--- config.mk ---
export PLATFORM = asap7
export DESIGN_NAME = pipe_hazard_ctrl
export DESIGN_NICKNAME = d
export VERILOG_FILES = /design/src/rtl/pipe_hazard_ctrl.sv
export SDC_FILE = /design/constraint.sdc
export NUM_CORES = 1
export LEC_CHECK = 0
export BUFFER_PORTS_ARGS = -buffer_cell BUFx2_ASAP7_75t_R
export CORE_ASPECT_RATIO = 1.75
export CORE_MARGIN = 1
export CORE_UTILIZATION = 40
export CORNER = TC
export CTS_CLUSTER_DIAMETER = 40
export CTS_CLUSTER_SIZE = 8
export DETAILED_ROUTE_END_ITERATION = 12
export GPL_TIMING_DRIVEN = 0
export PLACE_DENSITY = 0.74
export SLEW_MARGIN = 10
export SYNTH_ARGS = -nofsm -noshare
export SYNTH_HDL_FRONTEND = slang
export SYNTH_SLANG_ARGS = --single-unit
--- constraint.sdc ---
# times in ps, capacitances in fF
create_clock -name clk -period 640 [get_ports clk]
set_input_delay 128 -clock clk [delete_from_list [all_inputs] [get_ports clk]]
set_output_delay 128 -clock clk [all_outputs]
set_load 2 [all_outputs]
--- src/rtl/pipe_hazard_ctrl.sv ---
// Stall/flush sequencer for a 5-stage pipeline: load-use bubbles, EX redirects
// and data-memory waits, plus a stall-cycle counter and sticky memory-timeout flag.
module pipe_hazard_ctrl #(
  parameter int REG_AW     = 5,
  parameter int LU_BUBBLES = 1,
  parameter int MEM_TMO    = 255
) (
  input  logic              clk,
  input  logic              rst,
  input  logic [REG_AW-1:0] id_rs1,
  input  logic [REG_AW-1:0] id_rs2,
  input  logic              id_use_rs1,
  input  logic              id_use_rs2,
  input  logic [REG_AW-1:0] ex_rd,
  input  logic              ex_mem_read,
  input  logic              ex_redirect,
  input  logic              mem_access,
  input  logic              dmem_ready,
  output logic              pc_stall,
  output logic              ifid_stall,
  output logic              ifid_flush,
  output logic              idex_stall,
  output logic              idex_flush,
  output logic              exmem_stall,
  output logic              memwb_flush,
  output logic              mem_tmo_err,
  output logic [31:0]       stall_cnt,
  output logic [1:0]        dbgState    // 0 = RUN, 1 = LU_HOLD, 2 = MEM_WAIT
);

  localparam int TW = $clog2(MEM_TMO + 1);

  typedef enum logic [1:0] {
    RUN      = 2'd0,
    LU_HOLD  = 2'd1,
    MEM_WAIT = 2'd2
  } state_t;

  state_t        stateQ;
  logic [TW-1:0] tmoCnt;
  logic [TW-1:0] tmoInc;
  logic          lu;
  logic          mw;
  logic          doMem;
  logic          doRedir;
  logic          doLu;

  assign lu = ex_mem_read && (ex_rd != '0) &&
              ((id_use_rs1 && (id_rs1 == ex_rd)) || (id_use_rs2 && (id_rs2 == ex_rd)));
  assign mw = mem_access && !dmem_ready;
  assign tmoInc = tmoCnt + TW'(1);

  // One action per cycle; a pending memory wait always wins.
  always_comb begin
    doMem   = 1'b0;
    doRedir = 1'b0;
    doLu    = 1'b0;
    if (!rst) begin
      unique case (stateQ)
        RUN: begin
          doMem   = mw;
          doRedir = !mw && ex_redirect;
          doLu    = !mw && !ex_redirect && lu;
        end
        LU_HOLD: begin
          doMem = mw;
          doLu  = !mw;
        end
        MEM_WAIT: doMem = mw;
        default: ;
      endcase
    end
  end

  assign pc_stall    = doMem || doLu;
  assign ifid_stall  = doMem || doLu;
  assign ifid_flush  = doRedir;
  assign idex_stall  = doMem;
  assign idex_flush  = doRedir || doLu;
  assign exmem_stall = doMem;
  assign memwb_flush = doMem;
  assign dbgState    = stateQ;

  always_ff @(posedge clk or posedge rst) begin
    if (rst) begin
      stateQ      <= RUN;
      tmoCnt      <= '0;
      mem_tmo_err <= 1'b0;
      stall_cnt   <= '0;
    end else begin
      if (pc_stall && (stall_cnt != 32'hFFFF_FFFF))
        stall_cnt <= stall_cnt + 32'd1;
      unique case (stateQ)
        RUN: begin
          if (mw) begin
            stateQ <= MEM_WAIT;
            tmoCnt <= TW'(1);
          end else if (!ex_redirect && lu && (LU_BUBBLES == 2)) begin
            stateQ <= LU_HOLD;
          end
        end
        LU_HOLD: begin
          if (mw) begin
            stateQ <= MEM_WAIT;
            tmoCnt <= TW'(1);
          end else begin
            stateQ <= RUN;
          end
        end
        MEM_WAIT: begin
          if (!mw) begin
            stateQ <= RUN;
          end else begin
            tmoCnt <= tmoInc;
            // Give up on the access: the pipeline resumes with undefined MEM/WB data.
            if (tmoInc >= TW'(MEM_TMO)) begin
              mem_tmo_err <= 1'b1;
              stateQ      <= RUN;
            end
          end
        end
        default: stateQ <= RUN;
      endcase
    end
  end

endmodule

==> impl_metrics.csv, run 1 <==
group,metric,value,unit
synthesis,postSynthCellCount,253,
floorplan,io_pins,65,
sta,rsz0062_at_grt,"false",
floorplan,start_util,41.1,%
sta,period_share,72.7,%
synthesis,ys_warn_count,1,
place,portBuffers,63,
worst_hold_path,min-delay-start,"mem_tmo_err",
clock_network,cts_setup_buffers,0,
critical_path,critPathCaptureType,"primary output",
finish,most-common-layout-cells,"BUFx2 (70), INVx1 (50), DFFASRHQNx1 (42), TIEHIx1 (42), XNOR2x1 (28)",
pwr,p_per_area,7700,mW/mm^2
routing,wl,705,um
global_routing,first_global_vias,2508,
sta,tns,0,ps
routing,drc_errors,0,
critical_path,critPathMaxFanout,21,
sta,hold_viol_final,0,
critical_path,r2r_start,"stall_cnt[13]",
clock_network,clk_path_buf_depth,2,
clock_network,hold_buffers,0,
place,placed_cell_area,45.8,sq um
critical_path,critPathLaunchType,"input pin",
global_routing,grt_start_max_net_pins,26,
sta,relSlewSlack,70.1,%
place,dpl.hpwl,576,um
global_routing,overflow,0,
pwr,p_sw,143,uW
routing,first_pass_iters,2,
pwr,comb_power_share,44.7,%
status,status,"complete, no violations",
pwr,p_leak,35.3,nW
pwr,ir_drop,0.00172,V
place,place.gp.congestion,0.546,
finish,layout_commonest_cell,"BUFx2",
floorplan,dieArea,135,sq um
global_routing,grt_pass1_wl,1180,um
clock_network,ctsResizeCount,0,
finish,diodes,0,
synthesis,yosysUniqueCellTypes,27,
critical_path,arrival,337,ps
routing,drtAntennaViolNets,0,
clock_network,cts_buffers,5,
synthesis,synth_area,36.4,sq um
floorplan,dieHeight,14.6,um
floorplan,row_count,46,
finish,areaGrowthSynthToFinish,28.5,%
synthesis,ys_ff_latch,42,
clock_network,cts_tree,"built",
critical_path,startpoint,"rst",
sta,fin_skew,3.39,ps
pwr,power_frac_seq,40.8,%
sta,layout_min_cycle_time,465,ps
pwr,swShare,39.6,%
routing,drtIter0Drc,49,
pwr,power,360,uW
worst_hold_path,hp-class,"flop to flop",
run,maxCapViolations,0,
floorplan,chipWidth,9.21,um
pwr,p_clk_share,14.5,%
sta,tightest_slew,95.7,ps
floorplan,core_area,88.5,sq um
sta,max_freq,2150,MHz
critical_path,required,512,ps
clock_network,numClockSinks,42,
sta,slew_viol_final,0,
pwr,intPower,217,uW
finish,nNetsFinal,388,
routing,viasPerCell,5.47,
routing,vias,2504,
clock_network,root_buffer,"BUFx4",
sta,hold_slack,56.3,ps
critical_path,crit_type,"input pin to primary output",
routing,wl_per_cell,1.54,um
sta,setup_violations,0,
finish,drive_gt1_share,31.1,%
global_routing,grtUsageTotal,6.87,%
clock_network,clk_latency,57,ps
synthesis,yosysSeqAreaShare,43.8,%
synthesis,syn_avg_cell_area,0.144,sq um
finish,final_cell_area,46.7,sq um
clock_network,clk_pin_slew,23,ps
clock_network,h-tree-depth,2,
[cell type report]
class	count	area [sq um]
multi-input cells	150	17.5
fillers	494	41.8
well taps	92	2.68
plain buffers	8	0.612
clock buffers	8	0.962
tie cells	43	1.88
repair buffers	64	4.91
flip-flops and latches	42	15.9
inverters	51	2.25
[metal layers]
layer | share of wire, % | global-route usage, % | vias up | routed length, um
M1 | - | - | 961 | -
M2 | 30 | 11.9 | 1357 | 215
M3 | 55 | 15.7 | 153 | 389
M4 | 9.5 | 2.79 | 33 | 67
M5 | 4.5 | 2.93 | 0 | 32
M6 | 0 | 0 | 0 | 0
M7 | 0 | 0 | - | 0
[final timing paths]
check / end / slack (ps) / cells past startpoint
worst max-delay path: pc_stall / 175 / 7
worst min-delay path: mem_tmo_err / 56 / 1
worst max register to register: stall_cnt[10] / 280 / 7
worst min register to register: mem_tmo_err / 56 / 1
max in group asynchronous: stall_cnt[13] / 477 / 3
min in group asynchronous: stall_cnt[2] / 88 / 2
[logic make-up (layout without fill, tap and decap cells)]
group,count (synthesis),count (layout),share of synthesized area [%]
AOI/OAI and AO/OA,31,31,8.90
xor gates and xnor gates,40,40,18.8
buffers and inverters,59,131,7.82
DFF,42,42,43.8
other,2,43,0.241
and+or+nand+nor,79,79,20.5
[flip-flops by register name, summed over array words and instances, names as in the netlist]
signal       cells
dbgState         1
mem_tmo_err      1
stall_cnt       32
tmoCnt           8
[metrics by stage]
stage | util, % | cells | worst slack (ps)
floorplan | - | 294 | 103
global placement | 51.3 | 449 | 26.7
detailed placement | 51.7 | 450 | 173
CTS | 52.8 | 458 | 173
global route | 52.8 | 458 | 161
finish | 52.8 | 458 | 175
[power groups by stage]
stage | Sequential [mW] | Clock, mW | Combinational [mW]
2_1_floorplan | 0.145 | 0 | 0.120
3_3_place_gp | 0.149 | 0 | 0.159
3_5_place_dp | 0.150 | 0 | 0.161
4_1_cts | 0.147 | 0.0535 | 0.162
5_1_grt | 0.150 | 0.0553 | 0.169
6_report | 0.147 | 0.0523 | 0.161
[critical path, cell delays in order]
cell and delay, ps:
BUFx2 15, INVx2 36, OA211x2 61, AND3x1 21, AO21x1 29, BUFx2 23
BUFx2 21
[cell usage after synthesis]
cell type	count	area, sq um
DFFASRHQNx1	42	15.9
OR3x1	11	0.962
BUFx3	2	0.175
TIELOx1	1	0.0437
AND3x1	18	1.57
OA211x2	2	0.233
OR4x1	10	1.02
AO21x1	13	1.14
AOI21x1	4	0.467
TIEHIx1	1	0.0437
NOR3x1	1	0.160
OR2x2	3	0.262
XNOR2x1	28	4.90
OR5x1	3	0.350
OAI21x1	5	0.583
NAND2x1	1	0.0875
XNOR2x2	12	1.92
AO32x1	2	0.233
AND4x1	8	0.816
AO22x1	1	0.131
AO221x1	1	0.146
AND2x2	13	1.14
NOR2x1	7	0.612
AND5x1	4	0.467
INVx1	51	2.23
BUFx2	6	0.437
OA21x2	3	0.306
Power figures use the tool's default switching activity.
==> run 2: changes to the inputs <==
PLACE_DENSITY = 0.77   (was 0.74)
clock period = 394 ps   (was 640 ps; I/O delays follow)
==> run 2 against run 1 <==
Design area down 1.2%. Cell count down 0.66%. Worst setup slack worse by 160 ps. Sequential share of layout area up 0.42 points. First-iteration DRC count up 6.1%. Die area unchanged. Critical path depth unchanged. Count of clock-buffer cells in the layout down 2. Largest cell class unchanged. Total power up 58%. Highest routed layer unchanged. Critical path type unchanged. Non-clock buffer count down 1. Flip-flop and latch count unchanged.
==> impl_metrics.csv, run 2 (synthesis results as in run 1) <==
group,metric,value,unit
finish,nNetsFinal,387,
run,maxCapViolations,0,
clock_network,cts_tree,"built",
pwr,ir_drop,0.00285,V
place,place_ws,-33.5,ps
clock_network,clk_latency,56,ps
finish,num-fill-cells,506,
clock_network,clk_path_buf_depth,2,
floorplan,dieHeight,14.6,um
clock_network,clk_pin_slew,23,ps
status,status,"complete, no violations",
finish,drive_gt1_share,30.6,%
finish,final_cell_area,46.2,sq um
routing,vias,2530,
place,portBuffers,63,
sta,slew_viol_final,0,
finish,diodes,0,
sta,hold_viol_final,0,
routing,wl,708,um
floorplan,chipWidth,9.21,um
routing,dr_wl_m4,66,um
clock_network,cts_buffers,5,
critical_path,r2r_start,"stall_cnt[13]",
routing,drtIter0Drc,52,
floorplan,row_count,46,
routing,drc_errors,0,
floorplan,io_pins,65,
critical_path,r2r_setup_slack,34,ps
critical_path,critPathMaxFanout,45,
clock_network,root_buffer,"BUFx4",
sta,tightest_slew,109,ps
critical_path,required,315,ps
finish,largest_reg_flops,32,
finish,final_core_util,52.1,%
critical_path,r2r_cells,7,
place,placed_cell_area,45.4,sq um
finish,reg_top3,"stall_cnt (32), tmoCnt (8)",
routing,viasPerCell,5.56,
routing,drtAntennaViolNets,0,
sta,layout_min_cycle_time,377,ps
worst_hold_path,hp-class,"input pin to async pin",
finish,areaGrowthSynthToFinish,26.9,%
sta,max_freq,2650,MHz
global_routing,grt_use_m2,11.6,%
global_routing,grt_start_max_net_pins,46,
routing,first_pass_iters,4,
critical_path,r2r-end,"stall_cnt[14]",
finish,top_register,"stall_cnt",
place,dpl.hpwl,567,um
routing,wl_per_cell,1.56,um
global_routing,grt_pass1_wl,1140,um
finish,most-common-layout-cells,"BUFx2 (69), INVx1 (50), DFFASRHQNx1 (42), TIEHIx1 (42), XNOR2x1 (28)",
global_routing,grtUsageTotal,6.60,%
sta,period_share,95.7,%
floorplan,dieArea,135,sq um
critical_path,arrival,298,ps
place,dp.cells,449,
pwr,p_per_area,12300,mW/mm^2
clock_network,cts_setup_buffers,0,
global_routing,first_global_vias,2491,
pwr,power,568,uW
sta,fin_skew,3.47,ps
sta,setup_violations,0,
routing,m2_length,224,um
global_routing,busiest_layer,"M3",
sta,relSlewSlack,65.9,%
global_routing,use_m4,3.06,%
critical_path,critPathLaunchType,"input pin",
sta,rsz0062_at_grt,"false",
clock_network,h-tree-depth,2,
clock_network,numClockSinks,42,
critical_path,crit_type,"input pin to primary output",
floorplan,start_util,41.1,%
place,place.gp.congestion,0.568,
finish,layout_commonest_cell,"BUFx2",
finish,instances_no_fill,455,
global_routing,overflow,0,
floorplan,core_area,88.5,sq um
critical_path,critPathCaptureType,"primary output",
global_routing,m3_usage,14.9,%
pwr,p_leak,34.5,nW
sta,finalWorstSetupSlack,16.8,ps
routing,route.m3.wl,390,um
-- run 2: changes by cell type in the layout (fill, tap and decap cells not counted), sizes merged --
cell / change
BUF: -3
-- run 2: worst max-delay path: stages --
cell and delay (ps):
BUFx2 18, INVx4 31, OA211x2 66, AND3x1 21, AO21x1 30, BUFx2 24, BUFx2 21
-- run 2: final cells by class --
type                            count  area, sq um  share of cell area (%)
Clock buffer                        6        0.685                    1.48
Buffer                              8        0.612                    1.33
Tap cell                           92         2.68                    5.81
Inverter                           51         2.27                    4.93
Tie cell                           43         1.88                    4.07
Sequential cell                    42         15.9                    34.5
Timing Repair Buffer               63         4.59                    9.95
Multi-Input combinational cell    150         17.5                    37.9
-- run 2: worst max path at each step --
stage | start | endpoint | slack (ps)
6_report | rst | pc_stall | 17
5_1_grt | rst | pc_stall | 7
4_1_cts | rst | pc_stall | 2
3_5_place_dp | rst | stall_cnt[26] | -34
3_3_place_gp | rst | stall_cnt[14] | -30
2_1_floorplan | rst | stall_cnt[30] | 15
-- run 2: routing by layer --
layer	vias to the layer above	share of wire, %
M2	1408	32
M3	133	55
M6	0	0
M7	-	0
M4	33	9.3
M1	956	-
M5	0	3.7
-- run 2: power breakdown --
part / switching [mW] / internal (mW)
combinational: 0.135 / 0.125
sequential: 0.0562 / 0.182
clock: 0.0382 / 0.0316
total: 0.229 / 0.339
-- run 2: what timing repair did --
action / in CTS / in global routing
hold buffers: 0 / 0
hold endpoints to repair: 0 / 0
resized for setup: 1 / 1
pin swaps: 0 / 1
endpoints found under the setup margin: 3 / 1
-- run 2: stage by stage --
step | hold WS [ps] | TNS [ps]
2_1_floorplan | 53.8 | 0
3_3_place_gp | 56.0 | -743
3_5_place_dp | 56.0 | -860
4_1_cts | 48.7 | 0
5_1_grt | 35.8 | 0
6_report | 37.9 | 0
==> run 3: changes to the inputs <==
CORE_MARGIN = 1.2   (was 1)
==> run 3 against run 2 <==
Cell count grew 0.44%. First-iteration DRC count shrank 40%. Flip-flop and latch count is the same. Count of clock-buffer cells in the layout is the same. Non-clock buffer count is the same. Sequential share of layout area shrank 0.11 points. Routed wire length grew 1.6%. Largest cell class unchanged. Largest power group unchanged.
==> impl_metrics.csv, run 3 (synthesis results as in run 1) <==
group,metric,value,unit
status,status,"complete, no violations",
floorplan,dieArea,144,sq um
routing,vias,2558,
critical_path,crit_family,"buffers and inverters",
pwr,power_frac_seq,41.5,%
clock_network,cts_buffers,5,
sta,rsz0062_at_grt,"false",
clock_network,root_buffer,"BUFx4",
pwr,ir_drop,0.00286,V
critical_path,path_cells,"BUFx2 > INVx4 > OA211x2 > AND3x1 > AO21x1 > BUFx2 > BUFx2",
pwr,swShare,40.6,%
critical_path,required,315,ps
global_routing,grt_start_max_net_pins,46,
finish,drive_gt1_share,31.0,%
floorplan,chipWidth,9.61,um
floorplan,dieHeight,15.0,um
critical_path,critPathLaunchType,"input pin",
clock_network,clk_latency,58,ps
clock_network,cts_tree,"built",
finish,instances_no_fill,457,
sta,fin_skew,4.09,ps
sta,max_freq,2690,MHz
run,maxCapViolations,0,
sta,finalWorstSetupSlack,22.4,ps
place,place_ws,-29.6,ps
routing,drtIter0Drc,31,
critical_path,timing.critical_path.buf_inv,4,
critical_path,crit_type,"input pin to primary output",
finish,most-common-layout-cells,"BUFx2 (69), INVx1 (50), DFFASRHQNx1 (42), TIEHIx1 (42), XNOR2x1 (28)",
finish,diodes,0,
clock_network,clk_path_buf_depth,2,
clock_network,clk_pin_slew,25,ps
place,place.gp.congestion,0.549,
sta,tightest_slew,102,ps
floorplan,start_util,41.1,%
pwr,p_sw,233,uW
finish,num-fill-cells,495,
global_routing,grt_pass1_wl,1190,um
pwr,intPower,341,uW
routing,first_pass_iters,3,
clock_network,h-tree-depth,2,
pwr,power,573,uW
pwr,p_per_area,12400,mW/mm^2
floorplan,row_count,46,
finish,largest_reg_flops,32,
sta,layout_min_cycle_time,372,ps
worst_hold_path,hp-class,"input pin to async pin",
critical_path,arrival,293,ps
critical_path,critPathMaxFanout,45,
sta,slew_viol_final,0,
floorplan,core_area,88.5,sq um
finish,nNetsFinal,387,
global_routing,grtUsageTotal,6.39,%
pwr,p_clk_share,13.4,%
sta,period_share,94.3,%
floorplan,io_pins,65,
place,dp.cells,449,
critical_path,slowest_stage,"OA211x2",
routing,viasPerCell,5.60,
critical_path,critPathCaptureType,"primary output",
pwr,comb_power_share,45.1,%
pwr,p_leak,34.7,nW
routing,wl,719,um
finish,areaGrowthSynthToFinish,27.3,%
sta,relSlewSlack,68.1,%
clock_network,numClockSinks,42,
global_routing,overflow,0,
routing,drc_errors,0,
finish,final_core_util,52.3,%
place,dpl.hpwl,572,um
routing,drtAntennaViolNets,0,
sta,hold_slack,37.9,ps
finish,top_register,"stall_cnt",
critical_path,cpMostUsedCell,"BUFx2",
finish,reg_top3,"stall_cnt (32), tmoCnt (8)",
global_routing,first_global_vias,2537,
critical_path,critical_path.max_stage_delay,63,ps
sta,setup_violations,0,
sta,hold_viol_final,0,
finish,layout_commonest_cell,"BUFx2",
routing,wl_per_cell,1.57,um
place,portBuffers,63,
run 3: cell types whose count changed in the layout (fill, tap and decap cells not counted):
cell	change
INVx3	+2
run 3: per-layer routing:
layer	GRT usage, %	vias to the layer above	wire length, um
M1	-	955	-
M2	11.9	1430	223
M3	13.9	148	392
M4	3.47	25	88
M5	1.76	0	15
M6	0	0	0
M7	0	-	0
run 3: worst paths after layout:
path	start	to	slack, ps	cells after the start
max	rst	pc_stall	22	7
min	rst	tmoCnt[6]	38	2
max reg2reg	stall_cnt[13]	stall_cnt[10]	34	7
min reg2reg	mem_tmo_err	mem_tmo_err	55	1
max in group asynchronous	rst	stall_cnt[29]	325	2
min in group clk	mem_tmo_err	mem_tmo_err	55	1
run 3: cell type report:
cell class / instances / area (sq um) / share of cell area [%]
Buffer: 8 / 0.612 / 1.32
Multi-Input combinational cell: 150 / 17.5 / 37.8
Inverter: 51 / 2.27 / 4.91
Timing Repair Buffer: 63 / 4.59 / 9.92
Sequential cell: 42 / 15.9 / 34.4
Clock inverter: 2 / 0.146 / 0.315
Tie cell: 43 / 1.88 / 4.06
Tap cell: 92 / 2.68 / 5.79
Clock buffer: 6 / 0.685 / 1.48
run 3: metrics by stage:
stage	cell area (sq um)	setup TNS, ps
5_1_grt	46.3	0
2_1_floorplan	38.2	0
3_3_place_gp	45.4	-731
3_5_place_dp	45.4	-707
4_1_cts	46.3	0
6_report	46.3	0
run 3: power groups by stage:
stage | clock (mW) | sequential, mW | combinational, mW
final | 0.0768 | 0.238 | 0.258
after global routing | 0.0823 | 0.243 | 0.273
after CTS | 0.0779 | 0.239 | 0.261
after detailed placement | 0 | 0.243 | 0.260
after global placement | 0 | 0.242 | 0.258
after floorplan | 0 | 0.235 | 0.194
run 3: repair_timing:
| item | CTS | global route |
|---|---|---|
| setup endpoints to repair | 2 | 1 |
| hold buffers | 0 | 0 |
| gates cloned | 0 | 0 |
| setup buffers | 0 | 0 |
| gates resized for setup | 1 | 1 |
